$ cat src/rtl/uart_pkg.sv
// Shared definitions for the configurable UART: parity modes, transmitter FSM
// states and clamping helpers for runtime configuration.
package uart_pkg;

  localparam logic [1:0] PAR_NONE = 2'b00;
  localparam logic [1:0] PAR_EVEN = 2'b01;
  localparam logic [1:0] PAR_ODD  = 2'b10;
  localparam logic [1:0] PAR_MARK = 2'b11;

  typedef enum logic [2:0] {
    StIdle,
    StStart,
    StData,
    StParity,
    StStop
  } tx_state_e;

  // Divisors below 2 would leave no room for a bit boundary.
  function automatic logic [31:0] clamp_div(input logic [31:0] div);
    return (div < 32'd2) ? 32'd2 : div;
  endfunction

  function automatic logic [3:0] clamp_len(input logic [3:0] len, input logic [3:0] max_len);
    if (len < 4'd5) return 4'd5;
    if (len > max_len) return max_len;
    return len;
  endfunction

endpackage

$ cat src/rtl/uart_sync_fifo.sv
// Synchronous FIFO with occupancy level; full/empty come from an extra pointer
// bit so every entry is usable.
module uart_sync_fifo #(
  parameter int unsigned Width = 8,
  parameter int unsigned Depth = 8
) (
  input  logic                   clk,
  input  logic                   rst,
  input  logic                   i_push,
  input  logic [Width-1:0]       i_wdata,
  input  logic                   i_pop,
  output logic [Width-1:0]       o_rdata,
  output logic                   o_full,
  output logic                   o_empty,
  output logic [$clog2(Depth):0] o_level
);

  localparam int unsigned AddrW = $clog2(Depth);

  logic [AddrW:0]   r_wptr;
  logic [AddrW:0]   r_rptr;
  logic [Width-1:0] r_mem [Depth];
  logic             w_do_push;
  logic             w_do_pop;

  assign o_empty   = (r_wptr == r_rptr);
  assign o_full    = (r_wptr[AddrW] != r_rptr[AddrW]) &&
                     (r_wptr[AddrW-1:0] == r_rptr[AddrW-1:0]);
  assign o_level   = r_wptr - r_rptr;
  assign o_rdata   = r_mem[r_rptr[AddrW-1:0]];
  assign w_do_push = i_push && !o_full;
  assign w_do_pop  = i_pop && !o_empty;

  always_ff @(posedge clk) begin
    if (!rst) begin
      r_wptr <= '0;
      r_rptr <= '0;
    end else begin
      if (w_do_push) r_wptr <= r_wptr + 1'b1;
      if (w_do_pop)  r_rptr <= r_rptr + 1'b1;
    end
  end

  always_ff @(posedge clk) begin
    if (w_do_push) r_mem[r_wptr[AddrW-1:0]] <= i_wdata;
  end

endmodule

$ cat src/rtl/uart_tx_cfg.sv
// UART transmitter with runtime divisor/length/parity/stop configuration,
// latched per frame, fed from a small input FIFO.
module uart_tx_cfg
  import uart_pkg::*;
#(
  parameter int unsigned DATA_W     = 9,
  parameter int unsigned FIFO_DEPTH = 8,
  parameter int unsigned DIV_W      = 16
) (
  input  logic                          clk,
  input  logic                          rst,
  input  logic [DATA_W-1:0]             s_data,
  input  logic                          s_valid,
  output logic                          s_ready,
  input  logic [DIV_W-1:0]              cfg_div,
  input  logic [3:0]                    cfg_len,
  input  logic [1:0]                    cfg_par,
  input  logic                          cfg_stop2,
  output logic                          tx,
  output logic                          busy,
  output logic                          tx_done,
  output logic [$clog2(FIFO_DEPTH):0]   fifo_level
);

  logic              w_full;
  logic              w_empty;
  logic              w_push;
  logic              w_pop;
  logic [DATA_W-1:0] w_head;
  logic              w_bit_end;
  logic              w_frame_end;
  logic              w_par_bit;

  logic              r_alive;
  tx_state_e         r_state;
  logic [DIV_W-1:0]  r_cnt;
  logic [DIV_W-1:0]  r_div;
  logic [3:0]        r_len;
  logic [3:0]        r_bit;
  logic [1:0]        r_par_mode;
  logic              r_stop2;
  logic              r_par;
  logic [DATA_W-1:0] r_shift;
  logic              r_tx;
  logic              r_busy;
  logic              r_tx_done;

  uart_sync_fifo #(
    .Width (DATA_W),
    .Depth (FIFO_DEPTH)
  ) u_fifo (
    .clk     (clk),
    .rst     (rst),
    .i_push  (w_push),
    .i_wdata (s_data),
    .i_pop   (w_pop),
    .o_rdata (w_head),
    .o_full  (w_full),
    .o_empty (w_empty),
    .o_level (fifo_level)
  );

  // r_alive keeps s_ready low while reset is held.
  assign s_ready     = r_alive && !w_full;
  assign w_push      = s_valid && s_ready;
  assign w_bit_end   = (r_cnt == r_div - DIV_W'(1));
  assign w_frame_end = (r_state == StStop) && w_bit_end && (!r_stop2 || r_bit == 4'd1);
  assign w_pop       = !w_empty && ((r_state == StIdle) || w_frame_end);

  always_comb begin
    w_par_bit = 1'b1;
    case (r_par_mode)
      PAR_EVEN: w_par_bit = r_par;
      PAR_ODD:  w_par_bit = ~r_par;
      default:  w_par_bit = 1'b1;
    endcase
  end

  always_ff @(posedge clk) begin
    if (!rst) begin
      r_alive    <= 1'b0;
      r_state    <= StIdle;
      r_cnt      <= '0;
      r_div      <= DIV_W'(2);
      r_len      <= 4'd5;
      r_bit      <= '0;
      r_par_mode <= PAR_NONE;
      r_stop2    <= 1'b0;
      r_par      <= 1'b0;
      r_shift    <= '0;
      r_tx       <= 1'b1;
      r_busy     <= 1'b0;
      r_tx_done  <= 1'b0;
    end else begin
      r_alive   <= 1'b1;
      r_busy    <= (r_state != StIdle) || !w_empty;
      r_tx_done <= w_frame_end;

      // tx follows the state one cycle later so it comes straight off a flop.
      case (r_state)
        StStart:  r_tx <= 1'b0;
        StData:   r_tx <= r_shift[0];
        StParity: r_tx <= w_par_bit;
        default:  r_tx <= 1'b1;
      endcase

      if (w_pop) begin
        r_state    <= StStart;
        r_cnt      <= '0;
        r_bit      <= '0;
        r_par      <= 1'b0;
        r_shift    <= w_head;
        r_div      <= DIV_W'(clamp_div(32'(cfg_div)));
        r_len      <= clamp_len(cfg_len, 4'(DATA_W));
        r_par_mode <= cfg_par;
        r_stop2    <= cfg_stop2;
      end else if (r_state != StIdle) begin
        if (!w_bit_end) begin
          r_cnt <= r_cnt + DIV_W'(1);
        end else begin
          r_cnt <= '0;
          case (r_state)
            StStart: begin
              r_state <= StData;
              r_bit   <= '0;
            end
            StData: begin
              r_shift <= r_shift >> 1;
              r_par   <= r_par ^ r_shift[0];
              if (r_bit == r_len - 4'd1) begin
                r_bit   <= '0;
                r_state <= (r_par_mode != PAR_NONE) ? StParity : StStop;
              end else begin
                r_bit <= r_bit + 4'd1;
              end
            end
            StParity: begin
              r_state <= StStop;
              r_bit   <= '0;
            end
            StStop: begin
              if (w_frame_end) r_state <= StIdle;
              else             r_bit   <= r_bit + 4'd1;
            end
            default: r_state <= StIdle;
          endcase
        end
      end
    end
  end

  assign tx      = r_tx;
  assign busy    = r_busy;
  assign tx_done = r_tx_done;

endmodule

$ cat config.mk
export PLATFORM = ihp-sg13g2
export DESIGN_NAME = uart_tx_cfg
export DESIGN_NICKNAME = d
export VERILOG_FILES = /design/src/rtl/uart_pkg.sv /design/src/rtl/uart_sync_fifo.sv /design/src/rtl/uart_tx_cfg.sv
export SDC_FILE = /design/constraint.sdc
export NUM_CORES = 1
export LEC_CHECK = 0
export ABC_AREA = 1
export BUFFER_PORTS_ARGS = -buffer_cell sg13g2_buf_2
export CORE_AREA = 20 20 217 220
export CTS_BUF_LIST = sg13g2_buf_2
export CTS_CLUSTER_DIAMETER = 80
export CTS_CLUSTER_SIZE = 5
export DETAILED_ROUTE_END_ITERATION = 10
export DIE_AREA = 0 0 237 240
export PLACE_DENSITY_LB_ADDON = 0.15
export SLEW_MARGIN = 0
export SYNTH_ARGS = -nofsm -noshare
export SYNTH_HDL_FRONTEND = slang
export SYNTH_SLANG_ARGS = --single-unit
export TNS_END_PERCENT = 1
$ cat constraint.sdc
create_clock -name clk -period 4.56 [get_ports clk]
set_clock_uncertainty 0.1 [all_clocks]
set_input_delay 0.228 -clock clk [delete_from_list [all_inputs] [get_ports clk]]
set_output_delay 0.228 -clock clk [all_outputs]
set_load 0.01 [all_outputs]
==> Word-level counts from Yosys, hierarchy flattened <==
Memory sizes are Yosys's and may differ from the RTL's. A register that Yosys moved wholly into a read port is not among the register bits.
Index checks and enable logic that the tools add are counted.
{ "totals": {"ff_bits": 68, "mem_bits_rw": 72, "in_bits": 35, "out_inout_bits": 8, "word_cells": 109, "memories": 1} }
{ "mem_list": {"columns": ["memory", "depth", "width", "rd", "rd_ports_with_merged_regs", "wr", "line", "text"], "rows": [
  ["u_fifo.r_mem", 8, 9, 1, 1, 1, "uart_sync_fifo.sv:22", "logic [Width-1:0] r_mem [Depth];"]
]} }
{ "classes": {"addsub": 7, "magnitude_cmp": 3, "n_eq_ne": 17, "muxes": 34, "bitwise_logic": 3, "n_reduce_logical": 28} }
{ "op_table": {"columns": ["operator", "count"], "rows": [
  ["$mux 9", 4],
  ["$mux 16", 2],
  ["$mux 4", 6],
  ["$add 16x1->16 const B", 1],
  ["$eq 16x16->1", 1],
  ["$lt 16x2->1 const B", 1],
  ["$sub 16x1->16 const B", 1],
  ["$mux 3", 5],
  ["$mux 1", 13],
  ["$add 4x1->4 const B", 3],
  ["$pmux 3 s4", 1],
  ["$pmux 4 s3", 1],
  ["$reduce_and 4->1", 3],
  ["$eq 4x4->1", 2],
  ["$logic_and 1x1->1", 8],
  ["$reduce_bool 2->1", 4],
  ["$eq 3x2->1 const B", 2],
  ["$ne 2x2->1 const B", 3],
  ["$ne 3x2->1 const B", 2],
  ["$reduce_and 3->1", 2],
  ["$reduce_bool 3->1", 2],
  ["$eq 4x1->1 const B", 1],
  ["$gt 4x4->1 const B", 1],
  ["$lt 4x3->1 const B", 1],
  ["other kinds (16)", 22]
]} }

==> Logic depth before layout (Yosys ltp) <==
Gate-level depths: netlist (run 1).
{ "depth": {"ltp_word": 13, "ltp_mapped": 25, "mapped_depth_nobuf": 23} }

==> Cells and area by module <==
From an unflattened synthesis (run 1), not the netlist that was laid out.
{ "unflattened": {"cells_unflattened": 952, "hier_area_um2": 14081.5} }
{ "by_module_without_submodules": {"columns": ["module", "n_inst", "cells_each", "area_per_inst_um2", "seq_area_each_um2"], "rows": [
  ["uart_sync_fifo", 1, 497, 7665.8, 4066.1],
  ["uart_tx_cfg", 1, 455, 6415.7, 2939.3]
]} }

==> Least setup slack after synthesis (run 1) <==
Ideal clock, no wire load.
{ "synth_path": {"path_kind": "register to register", "start": "register r_div[0]", "end": "register r_cnt[5]", "setup_time_ps": 126, "arrival_ps": 1995, "required_ps": 4334, "slack_ps": 2339, "stages_incl_launch_ff": 20, "path_buffers": 3, "synth_period_minus_slack_ps": 2221, "cell_sequence": "dfrbpq_1 nor2_2 nand4_1 nor3_2 nand3_1 nor3_2 nand3_1 xnor2_1 xnor2_1 nor3_2 nand3_1 nand2_1 nand2_2 buf_4 inv_8 nor2_2 nand2b_2 buf_8 buf_16 nor3_2"} }
{ "synth_via": {"elab_chain_cells": 7, "elab_cells_between_ends": 8, "classes_between": "1 x add/sub; 1 x eq/ne; 1 x mux; 5 x reduce/logical"} }
{ "synth_rtl": {"columns": ["element", "line", "text"], "rows": [
  ["start, declared", "uart_tx_cfg.sv:37", "logic [DIV_W-1:0] r_div;"],
  ["start signal, assigned", "uart_tx_cfg.sv:113", "r_div <= DIV_W'(clamp_div(32'(cfg_div)));"],
  ["$sub 16x1->16 *", "uart_tx_cfg.sv:66", "assign w_bit_end = (r_cnt == r_div - DIV_W'(1));"],
  ["$eq 16x16->1 *", "uart_tx_cfg.sv:66", null],
  ["$logic_and 1x1->1 (2 in a row)", "uart_tx_cfg.sv:67", "assign w_frame_end = (r_state == StStop) && w_bit_end && (!r_stop2 || r_bit == 4'd1);"],
  ["$logic_or 1x1->1", "uart_tx_cfg.sv:68", "assign w_pop = !w_empty && ((r_state == StIdle) || w_frame_end);"],
  ["$logic_and 1x1->1", "uart_tx_cfg.sv:68", null],
  ["$reduce_or 2->1 (no source line)", null, null],
  ["end signal, assigned", "uart_tx_cfg.sv:119", "r_cnt <= r_cnt + DIV_W'(1);"],
  ["end, declared", "uart_tx_cfg.sv:36", "logic [DIV_W-1:0] r_cnt;"]
]} }
Mark *: on every way between the ends. The rest lies on a longest branch, timed or not.
A chain may end at the register's enable or synchronous reset.

==> Worst setup path in the final report (run 1) <==
{ "layout_path": {"start": "register r_div[0]", "end": "register r_len[0]"} }
{ "layout_via": {"elab_chain_cells": 6} }
{ "layout_rtl": {"columns": ["element", "line", "text"], "rows": [
  ["$sub 16x1->16", "uart_tx_cfg.sv:66", null],
  ["$eq 16x16->1", "uart_tx_cfg.sv:66", null],
  ["$logic_and 1x1->1 (2 in a row)", "uart_tx_cfg.sv:67", null],
  ["$logic_or 1x1->1", "uart_tx_cfg.sv:68", null],
  ["$logic_and 1x1->1", "uart_tx_cfg.sv:68", null],
  ["end signal, assigned", "uart_tx_cfg.sv:114", "r_len <= clamp_len(cfg_len, 4'(DATA_W));"],
  ["end, declared", "uart_tx_cfg.sv:38", "logic [3:0] r_len;"]
]} }
No other way between the ends.

==> metrics list, run 1 <==
* Result of the run: finished with violations
- Failing checks: fanout limit
- Worst R2R Setup Slack: 1600 ps
* Clock-pin slew on the worst setup and hold paths: 60 ps
* Top cells by count, synth: 169 x nand2_1, 143 x dfrbpq_1, 121 x o21ai_1, 89 x inv_1, 85 x a21oi_1
- The first global-routing pass estimated slightly below 40 mm of wire.
- STA classifies the critical path endpoint as a flop.
- At the end of routability-driven placement, the weighted congestion stood at 0.4882.
- Drt wl/cell: 21.03 µm
- dfrbpq_1 takes more of the synthesized area than any other cell.
* Max-cap violations: 0
* Pwr per Cell Area: roughly 210 nW/µm²
- Counting distinct cell types in the post-synthesis netlist gives 32.
- Core area: a little under 40000 µm²
- Clock network latency to the later pin of the worst-skew pair: 430 ps
- Combined flip-flop and latch cell area: 7005 µm²
- Share of layout cells above drive strength 1: 0.09601
- Iter 0 DRT Violations: 155
* Max-slew violations: 0
- Number of max-fanout violations in the final report: 1
- Taps Inserted: 0
- For this configuration, the core starts out at a cell density of 0.3460.
- Total routing resource utilization after global routing: 0.05942
* RSZ-0062 raised after global routing: no
* Vias after detailed routing: approximately 6000
* # setup viols final: 0
- Final setup TNS: 0 ps
- Via/cell ratio: roughly 5.2
- Category of the worst setup path launch point: flop
- Number of storage elements in the synthesis netlist: about 140
- nand2_1 is the most common cell in the netlist.
- Post-detailed-placement half-perimeter wirelength: approximately 18 mm
* Global route overflow: 0
* Pin count of the biggest net entering global routing: 17
- Max-slew headroom at the worst pin: 0.7921
* CP Class: reg2reg
- Inserted Clock Buffers: 49
* Number of nets in the layout: roughly 1200
- Root buffer selected by CTS: buf_2
* Total of buffers placed on input and output ports: between 40 and 50
- Source of the worst register-to-register timing path: r_div[0]
* Start point of the worst min-delay path: u_fifo.r_mem[0][2]
- Measured along the x axis, the die boundary spans ~240 µm.
- Dividing the final minimum period by the clock period gives 0.6496.
* Drt total wl: 24.75 mm
* Maximum fanout along the worst path: 8
- Peak Freq: 0.3376 GHz
* Worst Hold Slack: about 190 ps
* P&R area growth vs syn: 18.33%
* IR drop worst, VDD: around 11 mV
- Cell count of the worst reg-to-reg path: 17
* Via count of the first global-routing pass: 6373
- Sequential area share after synthesis: 0.5234
- Longest Clk Path Bufs: 3
- The most used flip-flop cell after synthesis is dfrbpq_1.
- Count of warnings emitted by yosys: 1
* Share of the synthesized area in the top cell type: 0.5234
- Mean cell area of the mapped netlist: ~15 µm²
* Post-CTS setup-driven buffer insertion count: 0
- Final worst path period need: around 3000 ps
* Worst endpoint required time: roughly 4800 ps
- Initial antenna violation count: 0
- For this run, design rule violations remaining after detail routing come to 0.
- For hold timing, the worst endpoint is u_fifo.r_mem[0][2].
- Combined area of the multi-input logic cells: between 5000 and 6000 µm²
- H-Tree Level Count: 5
- Leakage power: 1466 nW
* CTS tree: built
- The floorplan step set the die height to approximately 240 µm.
- Top-Level Pins: 43
- After filler insertion, the fill cell instance count of the layout stands at around 2500.
* Antenna fix cells: 0
- Number of cells traversed by the worst hold path: 2
* Site Rows: 52
- Slew @ Worst Pin: 521.4 ps
* Drt first pass iters: 4
- Die footprint: around 57000 µm²
* Hold Fails Final Rpt: 0
* Critical path data arrival time: 3170 ps
- Post-DRT Antenna Nets: 0
- The clock drives around 140 sinks.
- Counting every instance in the synthesized netlist gives 889.
- Post-Synthesis Cell Area: ~13000 µm²
- Main area contributors after synthesis: dfrbpq_1 52%, nand2_1 9.2%, o21ai_1 8.2%
* Endpoint of the lowest-slack register-to-register path: r_len[0]
- Class of the most critical hold timing path: reg2reg
metal layers:
| metal | vias up | global-route usage | wire (µm) |
|---|---|---|---|
| Metal1 | 3443 | - | - |
| Metal5 | - | 0 | 0 |
| Metal4 | 0 | 0 | 218 |
| Metal3 | 36 | 0.1030 | 11420 |
| Metal2 | 2675 | 0.1375 | 13110 |
metrics by stage:
stage / worst slack [ps] / total power, mW / cells / util / cell area [µm²]
3_5_place_dp: 1632 / 2.871 / 1078 / 0.3811 / 14740
5_1_grt: 1224 / 3.622 / 1177 / 0.4094 / 15840
2_1_floorplan: 2339 / 2.669 / 1031 / - / 14420
3_3_place_gp: 1756 / 2.865 / 1078 / 0.3811 / 14740
6_report: 1598 / 3.395 / 1177 / 0.4094 / 15840
4_1_cts: 1544 / 3.429 / 1173 / 0.4077 / 15770
sequential cells by signal (all words and copies together), names as in the netlist, named ones only:
name and cells:
r_len 4, u_fifo.r_mem 72, r_bit 4, busy 1, r_cnt 16, r_div 16
tx 1, r_par_mode 2, r_state 3, u_fifo.r_rptr 4, r_par 1, r_shift 9
r_alive 1, u_fifo.r_wptr 4, r_stop2 1, tx_done 1
worst max path at each step:
stage / startpoint / slack [ps] / endpoint / cells after the start
after floorplan: r_div[0] / 2340 / r_cnt[5] / 19
after global placement: r_div[0] / 1760 / r_div[7] / 19
after detailed placement: r_div[0] / 1630 / r_div[4] / 19
after CTS: r_div[0] / 1540 / r_len[0] / 19
after global routing: r_div[0] / 1220 / r_len[0] / 17
final: r_div[0] / 1600 / r_len[0] / 17
cells in the final DEF, fill, tap and decap left out, drive strengths merged, types with 9 or more instances in the layout:
master	Yosys	layout
a21oi	85	85
a22oi	11	11
buf	43	139
dfrbpq	143	143
dlygate4sd3	0	35
inv	91	106
nand2	171	171
nand3	29	29
nand3b	9	9
nor2	83	83
nor3	39	39
o21ai	121	121
tiehi	1	143
xnor2	23	23
timing repair:
| item | CTS | global route |
|---|---|---|
| gates resized for setup | 0 | 0 |
| hold buffers | 31 | 4 |
| hold endpoints to repair | 43 | 24 |
cell type report:
class,count,share of cell area
Clock buffer,49,0.02807
Clock inverter,15,0.005155
Inverter,91,0.03242
Multi-Input combinational cell,611,0.3444
Sequential cell,143,0.4423
Tie cell,143,0.06553
Timing Repair Buffer,125,0.08214
worst max-delay path, stage by stage (launching register included):
cell	delay, ps
dfrbpq_1	220
nor2_2	110
nand4_1	190
nor3_2	140
nand3_1	200
nor3_2	100
nand3_1	140
xnor2_1	140
xnor2_1	120
nor3_2	230
nand3_1	150
nand2_1	70
nand2_2	170
inv_8	40
buf_1	190
nand3b_1	120
nand3_1	50
dlygate4sd3_1	360
cell families after synthesis:
group                     synth area share
AOI/OAI and AO/OA                   0.1561
xor gates and xnor gates           0.02820
buffers and inverters              0.06859
DFF                                 0.5234
other                            0.0005422
and+or+nand+nor                     0.2231
where the power goes:
group	internal (mW)	switching (mW)
registers	1.96	0.0856
logic	0.293	0.512
clock network	0.222	0.322
Note: power is estimated with default switching activity, not from simulation.
==> inputs of run 2 (changes only) <==
==> constraint.sdc (replaced) <==
create_clock -name clk -period 2.8 [get_ports clk]
set_clock_uncertainty 0.1 [all_clocks]
set_input_delay 0.14 -clock clk [delete_from_list [all_inputs] [get_ports clk]]
set_output_delay 0.14 -clock clk [all_outputs]
set_load 0.01 [all_outputs]
==> run 2 against run 1 <==
The run still ends with fanout limit unresolved; first-iteration DRC count increased by 52%; clock power is 61% higher; non-clock buffer count grew 10; worst setup slack lost 1300 ps; final cell count increased by 0.85%; flip-flop and latch count unchanged; global-route usage increased by 0.056 points; via count is 1.6% higher; critical path type unchanged; largest power group unchanged.
==> metrics list, run 2 (synthesis gave the netlist of run 1 again) <==
* Cell class contributing the biggest share of worst-path delay: simple AND/OR/NAND/NOR gates
- No sink is reached through more buffers than the 3 on the longest clock path.
- Inserted Clock Buffers: 49
* Via count of the first global-routing pass: between 6000 and 7000
* Cell-by-cell trace of the critical path: nor2_2, nand4_1, buf_2, nor3_2, nand3_1, buf_4, nor2_2, nand3_1, nand2_1, nand3_1, nand2_1, nand3_1, nor3_2, nand3_1, nand2_1, nand2_2, buf_1, buf_1, buf_1, a21oi_1
* Maximum fanout along the worst path: 8
- For this design the ratio of total power to cell area is approximately 350 nW/µm².
- Worst endpoint required time: 3000 ps
- Iter 0 DRT Violations: between 200 and 250
- During I/O placement, the number of pins put on the boundary was 43.
- After clock tree synthesis, the clock-pin slew on the worst setup and hold paths is 60 ps.
- Wires add up to ~25 mm.
- Post-route clock period utilization: 0.9032
- GR Util Metal4: 0.001058
- STA classifies the critical path startpoint as a flop.
* IR drop worst, VDD: ~6.8 mV
- Post-DRT Antenna Nets: 0
- The share of total power dissipated in sequential elements is 0.602.
- Core area: around 39000 µm²
- Share of power burned in combinational logic: 0.241
* RSZ-0062 raised after global routing: no
- Final std cell area, no fill: around 16000 µm²
- CP Class: reg2reg
- The die is approximately 240 µm wide.
- Hold Fails Final Rpt: 0
- Total routing resource utilization after global routing: 0.05998
- Clock share of power: 0.158
- Root buffer selected by CTS: buf_2
- In the layout the commonest cells are 169 x nand2_1, 143 x dfrbpq_1, 143 x tiehi.
- Port buffering added between 40 and 50 buffers.
- Max-cap violations: 0
- CTS tree: built
* Final worst path period need: ~2500 ps
- Via/cell ratio: approximately 5.3
* Sw power: between 1.5 and 2 mW
- In this run the worst hold path is classified as in2reg.
- Among the stages of the critical path, the cell type that occurs most often is nand3_1.
- The flow inserted 0 tap cells.
- Cell count of the worst reg-to-reg path: 20
- Source of the worst register-to-register timing path: r_div[0]
* Slew @ Worst Pin: 304.3 ps
* Global route overflow: 0
* Clock Sinks: roughly 140
* Final setup TNS: 0 ps
* Gp weighted congestion: slightly below 0.5
* Die footprint: 56880 µm²
- Number of max-fanout violations in the final report: 1
- Post-placement cell area: around 15000 µm²
- From bottom edge to top edge, the die measures 240 µm.
* Initial antenna violation count: 0
* First-pass GRT wire length: roughly 40 mm
- The initial utilization of the core area, before any placement, comes to 0.3460.
- Capturing instance or port of the critical path: r_div[12]
* Worst path slowest cell: dfrbpq_1
- After detailed routing, the number of remaining DRC violations is 0.
- In this run the static leakage power is 1464 nW.
- Cell internal power was estimated by the tool at a little over 4 mW.
- Metal2 track demand over resource: 0.1401
* Antenna fix cells: 0
- Share of layout cells above drive strength 1: 0.1003
* Switching portion of total power: 0.2712
- Failing checks: fanout limit
- After the flow finishes, the layout carries non-filler instances totaling about 1200.
- Crit path from: r_div[0]
* Worst R2R Setup Slack: approximately 270 ps
- Max-slew violations: 0
- Entering global routing, the biggest net connects 17 pins.
* Number of flip-flops under the largest register name: 72
* Clock network latency to the later pin of the worst-skew pair: around 440 ps
* H-Tree Level Count: 5
- Vias after detailed routing: ~6300
* Peak Freq: between 0.3 and 0.4 GHz
- The global routing stage identified its most utilized layer as Metal2.
* Post-detailed-placement half-perimeter wirelength: 18.58 mm
* # setup viols final: 0
- In this run the critical register-to-register path is captured at r_div[12].
- The worst pin sits at a relative slew slack of 0.8787.
* Max incr delay on CP: 210 ps
- Number of nets in the layout: around 1200
- The critical path contains buffers and inverters numbering 5 combined.
* GR Layer Usage Metal3: 0.1021
- Critical path data arrival time: 2730 ps
- The flow ran to the end, but the final reports show violations.
- Category of the worst setup path capture point: flop
- Post-Place Cells: approximately 1100
- The floorplan has 52 rows.
- P&R area growth vs syn: 19.07%
- In this run the number of cells on the critical path is 20.
- Drt wl/cell: around 21 µm
- The first TritonRoute pass finished after 6 iterations.
- Leaving out fill and tap cells, the most frequent cell in the layout is nand2_1.
==> run 2: cell types whose count changed in the layout (fill, tap and decap cells not counted) <==
cell	change
buf_1	+4
buf_2	+3
buf_4	+3
==> run 2: layout make-up <==
| type | instances | area (µm²) |
|---|---|---|
| Sequential cell | 143 | 7005 |
| Fill cell | 2489 | 22750 |
| Multi-Input combinational cell | 611 | 5454 |
| Timing Repair Buffer | 135 | 1401 |
| Clock buffer | 49 | 444.5 |
| Tie cell | 143 | 1038 |
| Inverter | 91 | 513.5 |
| Clock inverter | 15 | 81.65 |
==> run 2: worst min-delay path by stage <==
stage,startpoint,endpoint,cells after the start
5_1_grt,rst,r_alive,2
4_1_cts,rst,r_alive,2
3_3_place_gp,rst,r_alive,1
2_1_floorplan,rst,r_alive,0
3_5_place_dp,rst,r_alive,1
6_report,rst,r_alive,2
==> run 2: worst reg2reg max path: cells and delay by family (launching register included) <==
| kind | cells | stage delay, ps |
|---|---|---|
| DFF | 1 | 210 |
| buffers and inverters | 5 | 690 |
| AOI/OAI and AO/OA | 1 | 90 |
| and+or+nand+nor | 14 | 1330 |
==> run 2: per-stage QoR <==
stage,power [mW],hold slack [ps],util,worst slack (ps)
after floorplan,4.347,72.23,-,578.8
after global placement,4.692,171.2,0.3825,303.3
after detailed placement,4.698,177.3,0.3825,250.0
after CTS,5.591,73.23,0.4108,224.8
after global routing,5.917,35.55,0.4120,10.22
final,5.548,113.3,0.4120,270.9
==> run 2: what timing repair did <==
action,in CTS,in global routing
hold endpoints to repair,103,0
setup buffers,0,4
setup endpoints to repair,0,18
hold buffers,35,0
gates resized for setup,0,0
==> run 2: power groups by stage <==
stage	Combinational [mW]	Clock, mW	Sequential, mW
6_report	1.34	0.875	3.34
5_1_grt	1.55	1.00	3.36
4_1_cts	1.35	0.904	3.34
3_5_place_dp	1.31	0	3.39
3_3_place_gp	1.30	0	3.39
2_1_floorplan	1.01	0	3.34
==> run 2: routing by layer <==
metal	routed length, µm	vias up
Metal2	13030	2718
Metal4	491	0
Metal3	11270	71
Metal1	-	3462
Metal5	0	-
==> inputs of run 3 (changes only) <==
==> constraint.sdc (replaced) <==
create_clock -name clk -period 2.4 [get_ports clk]
set_clock_uncertainty 0.1 [all_clocks]
set_input_delay 0.12 -clock clk [delete_from_list [all_inputs] [get_ports clk]]
set_output_delay 0.12 -clock clk [all_outputs]
set_load 0.01 [all_outputs]
==> run 3 against run 2 <==
The flow still finishes with violations (fanout limit); sequential share of layout area decreased by 0.83 points; critical path depth increased by 1; first-iteration DRC count decreased by 14%; power increased by 20%; clock power increased by 20%; flip-flop and latch count unchanged; maximum frequency increased by 7.4%; largest power group unchanged.
==> metrics list, run 3 (synthesis gave the netlist of run 1 again) <==
* Result of the run: finished with violations
* Failing checks: fanout limit
- Subtracting the final worst setup slack from the clock period gives around 2400 ps.
* Drt total wl: between 20 and 30 mm
* Inserted Clock Buffers: about 50
* Pin count of the biggest net entering global routing: 17
* Core occupancy in the finished layout: 0.4200
- Total routing resource utilization after global routing: 0.06091
- The detailed router placed 6373 vias in this run.
- Of the available clock period, the critical path in the final layout requires 0.9813.
- Die Y: between 200 and 250 µm
* Source of the worst register-to-register timing path: r_div[1]
- Peak Freq: between 0.4 and 0.5 GHz
- Starting Density: 0.3460
* Post-detailed-placement half-perimeter wirelength: approximately 19 mm
- In this run the power density over the cells is roughly 410 nW/µm².
- In the final layout, the share of cells above drive strength 1 is 0.1237.
- Max-cap violations: 0
* Category of the worst setup path capture point: flop
- Longest Clk Path Bufs: 3
- Top-Level Pins: 43
- Routed Metal4 length: between 200 and 250 µm
* Drt first pass iters: 4
- Global route overflow: 0
- Chip width: approximately 240 µm
- Class of the most critical hold timing path: in2reg
* RSZ-0062 raised after global routing: yes
* Maximum fanout along the worst path: 8
- Overall power consumption: 6.638 mW
- Slew @ Worst Pin: 315.7 ps
- In the routed design, unresolved DRC markers number 0.
- CTS saw roughly 140 sinks.
* Max-slew headroom at the worst pin: 0.8741
* Metal3 wirelength from detailed routing: roughly 11 mm
* Taps Inserted: 0
- Via/cell ratio: approximately 5.3
- IR drop worst, VDD: 7.331 mV
- The core region is between 30000 and 40000 µm².
* Clock network latency to the later pin of the worst-skew pair: ~450 ps
- The worst setup path is launched from a flop.
- Worst endpoint required time: 2630 ps
- The die covers roughly 57000 µm².
* First-pass GRT wire length: 40.92 mm
* Via count of the first global-routing pass: between 6000 and 7000
* Gp weighted congestion: around 0.48
* Most common library cell in the layout ignoring fill and taps: nand2_1
- H-Tree Level Count: 5
- # setup viols final: 0
* Leakage power: about 1400 nW
- Clock-pin slew on the worst setup and hold paths: approximately 60 ps
- 0 antenna diodes ended up in the layout.
- The first routing iteration left approximately 200 violations.
* Total of buffers placed on input and output ports: between 40 and 50
* CP Class: reg2reg
- The max-fanout violation count is 1.
- At the end of the flow, the number of nets in the layout was roughly 1200.
* CTS tree: built
- Metal2 WL: around 14 mm
- Max-slew violations: 0
- The register with the most flip-flops in the layout has 72 of them.
- After floorplanning, the core was divided into between 50 and 60 placement rows.
- Clock tree synthesis selected as its root buffer the cell buf_2.
* Crit path from: r_div[1]
- Across all hold checks on the routed design, the worst slack comes to around 150 ps.
* Initial antenna violation count: 0
* Start point of the worst min-delay path: cfg_len[0]
* Critical path data arrival time: 2580 ps
- Worst R2R Setup Slack: 40 ps
- Commonest non-fill, non-tap cells in the layout: 166 x nand2_1, 143 x dfrbpq_1, 143 x tiehi
- P&R area growth vs syn: 21.38%
- The detail route stage leaves a number of antenna-violating nets equal to 0.
- Hold Fails Final Rpt: 0
- After detailed routing, the average wire length per cell comes to 20.86 µm.
-- run 3: critical path, cell delays in order, from the launching register on --
cell and delay [ps]:
dfrbpq_1 190, nor2_2 90, nand4_1 120, buf_1 110, nor3_2 100, nand3_1 90
buf_2 110, nor2_2 70, nand3_1 120, nand2_2 60, nand3_1 80, nand2_1 50
nand3_1 90, nor3_2 130, nand3_1 120, nand2_1 60, nand2_2 80, buf_4 100
inv_8 20, buf_4 110, nand3_1 110, nor2b_1 100
-- run 3: path summary, 6_finish.rpt --
path / depth (start not counted) / endpoint
setup / recovery: 21 / r_len[2]
hold / removal: 4 / r_len[0]
setup reg to reg: 21 / r_len[2]
hold reg to reg: 2 / u_fifo.r_mem[4][1]
-- run 3: timing repair --
action	4_1_cts	5_1_grt
pin swaps	1	9
hold endpoints to repair	104	1
gates resized for setup	0	22
hold buffers	36	1
setup buffers	2	6
endpoints found under the setup margin	30	63
-- run 3: layout make-up --
cell class / instances / area (µm²)
clock inverter: 15 / 81.65
inverter: 91 / 522.5
sequential: 143 / 7005
clock buffer: 49 / 444.5
multi-input combinational: 611 / 5498
timing repair buffer: 153 / 1657
fill: 2502 / 22440
tie: 143 / 1038
-- run 3: metrics by stage --
step                area (µm²)  worst slack [ps]  instances  TNS (ps)
floorplan                14420             178.8       1031         0
finish                   16250             44.82       1205         0
global route             16250            -170.3       1205     -5036
global placement         14960            -34.37       1096    -130.4
CTS                      16090             7.413       1198         0
detailed placement       14960            -62.33       1096    -961.9
-- run 3: report_power, final --
group	internal [mW]	total, mW	switching [mW]
Sequential	3.72	3.89	0.166
Clock	0.421	1.05	0.624
Combinational	0.685	1.70	1.02
Total	4.83	6.64	1.81
-- run 3: routing by layer --
layer,track usage,part of all wire
Metal2,0.1477,0.54
Metal3,0.1002,0.45
Metal4,0,0.0084
Metal5,0,0
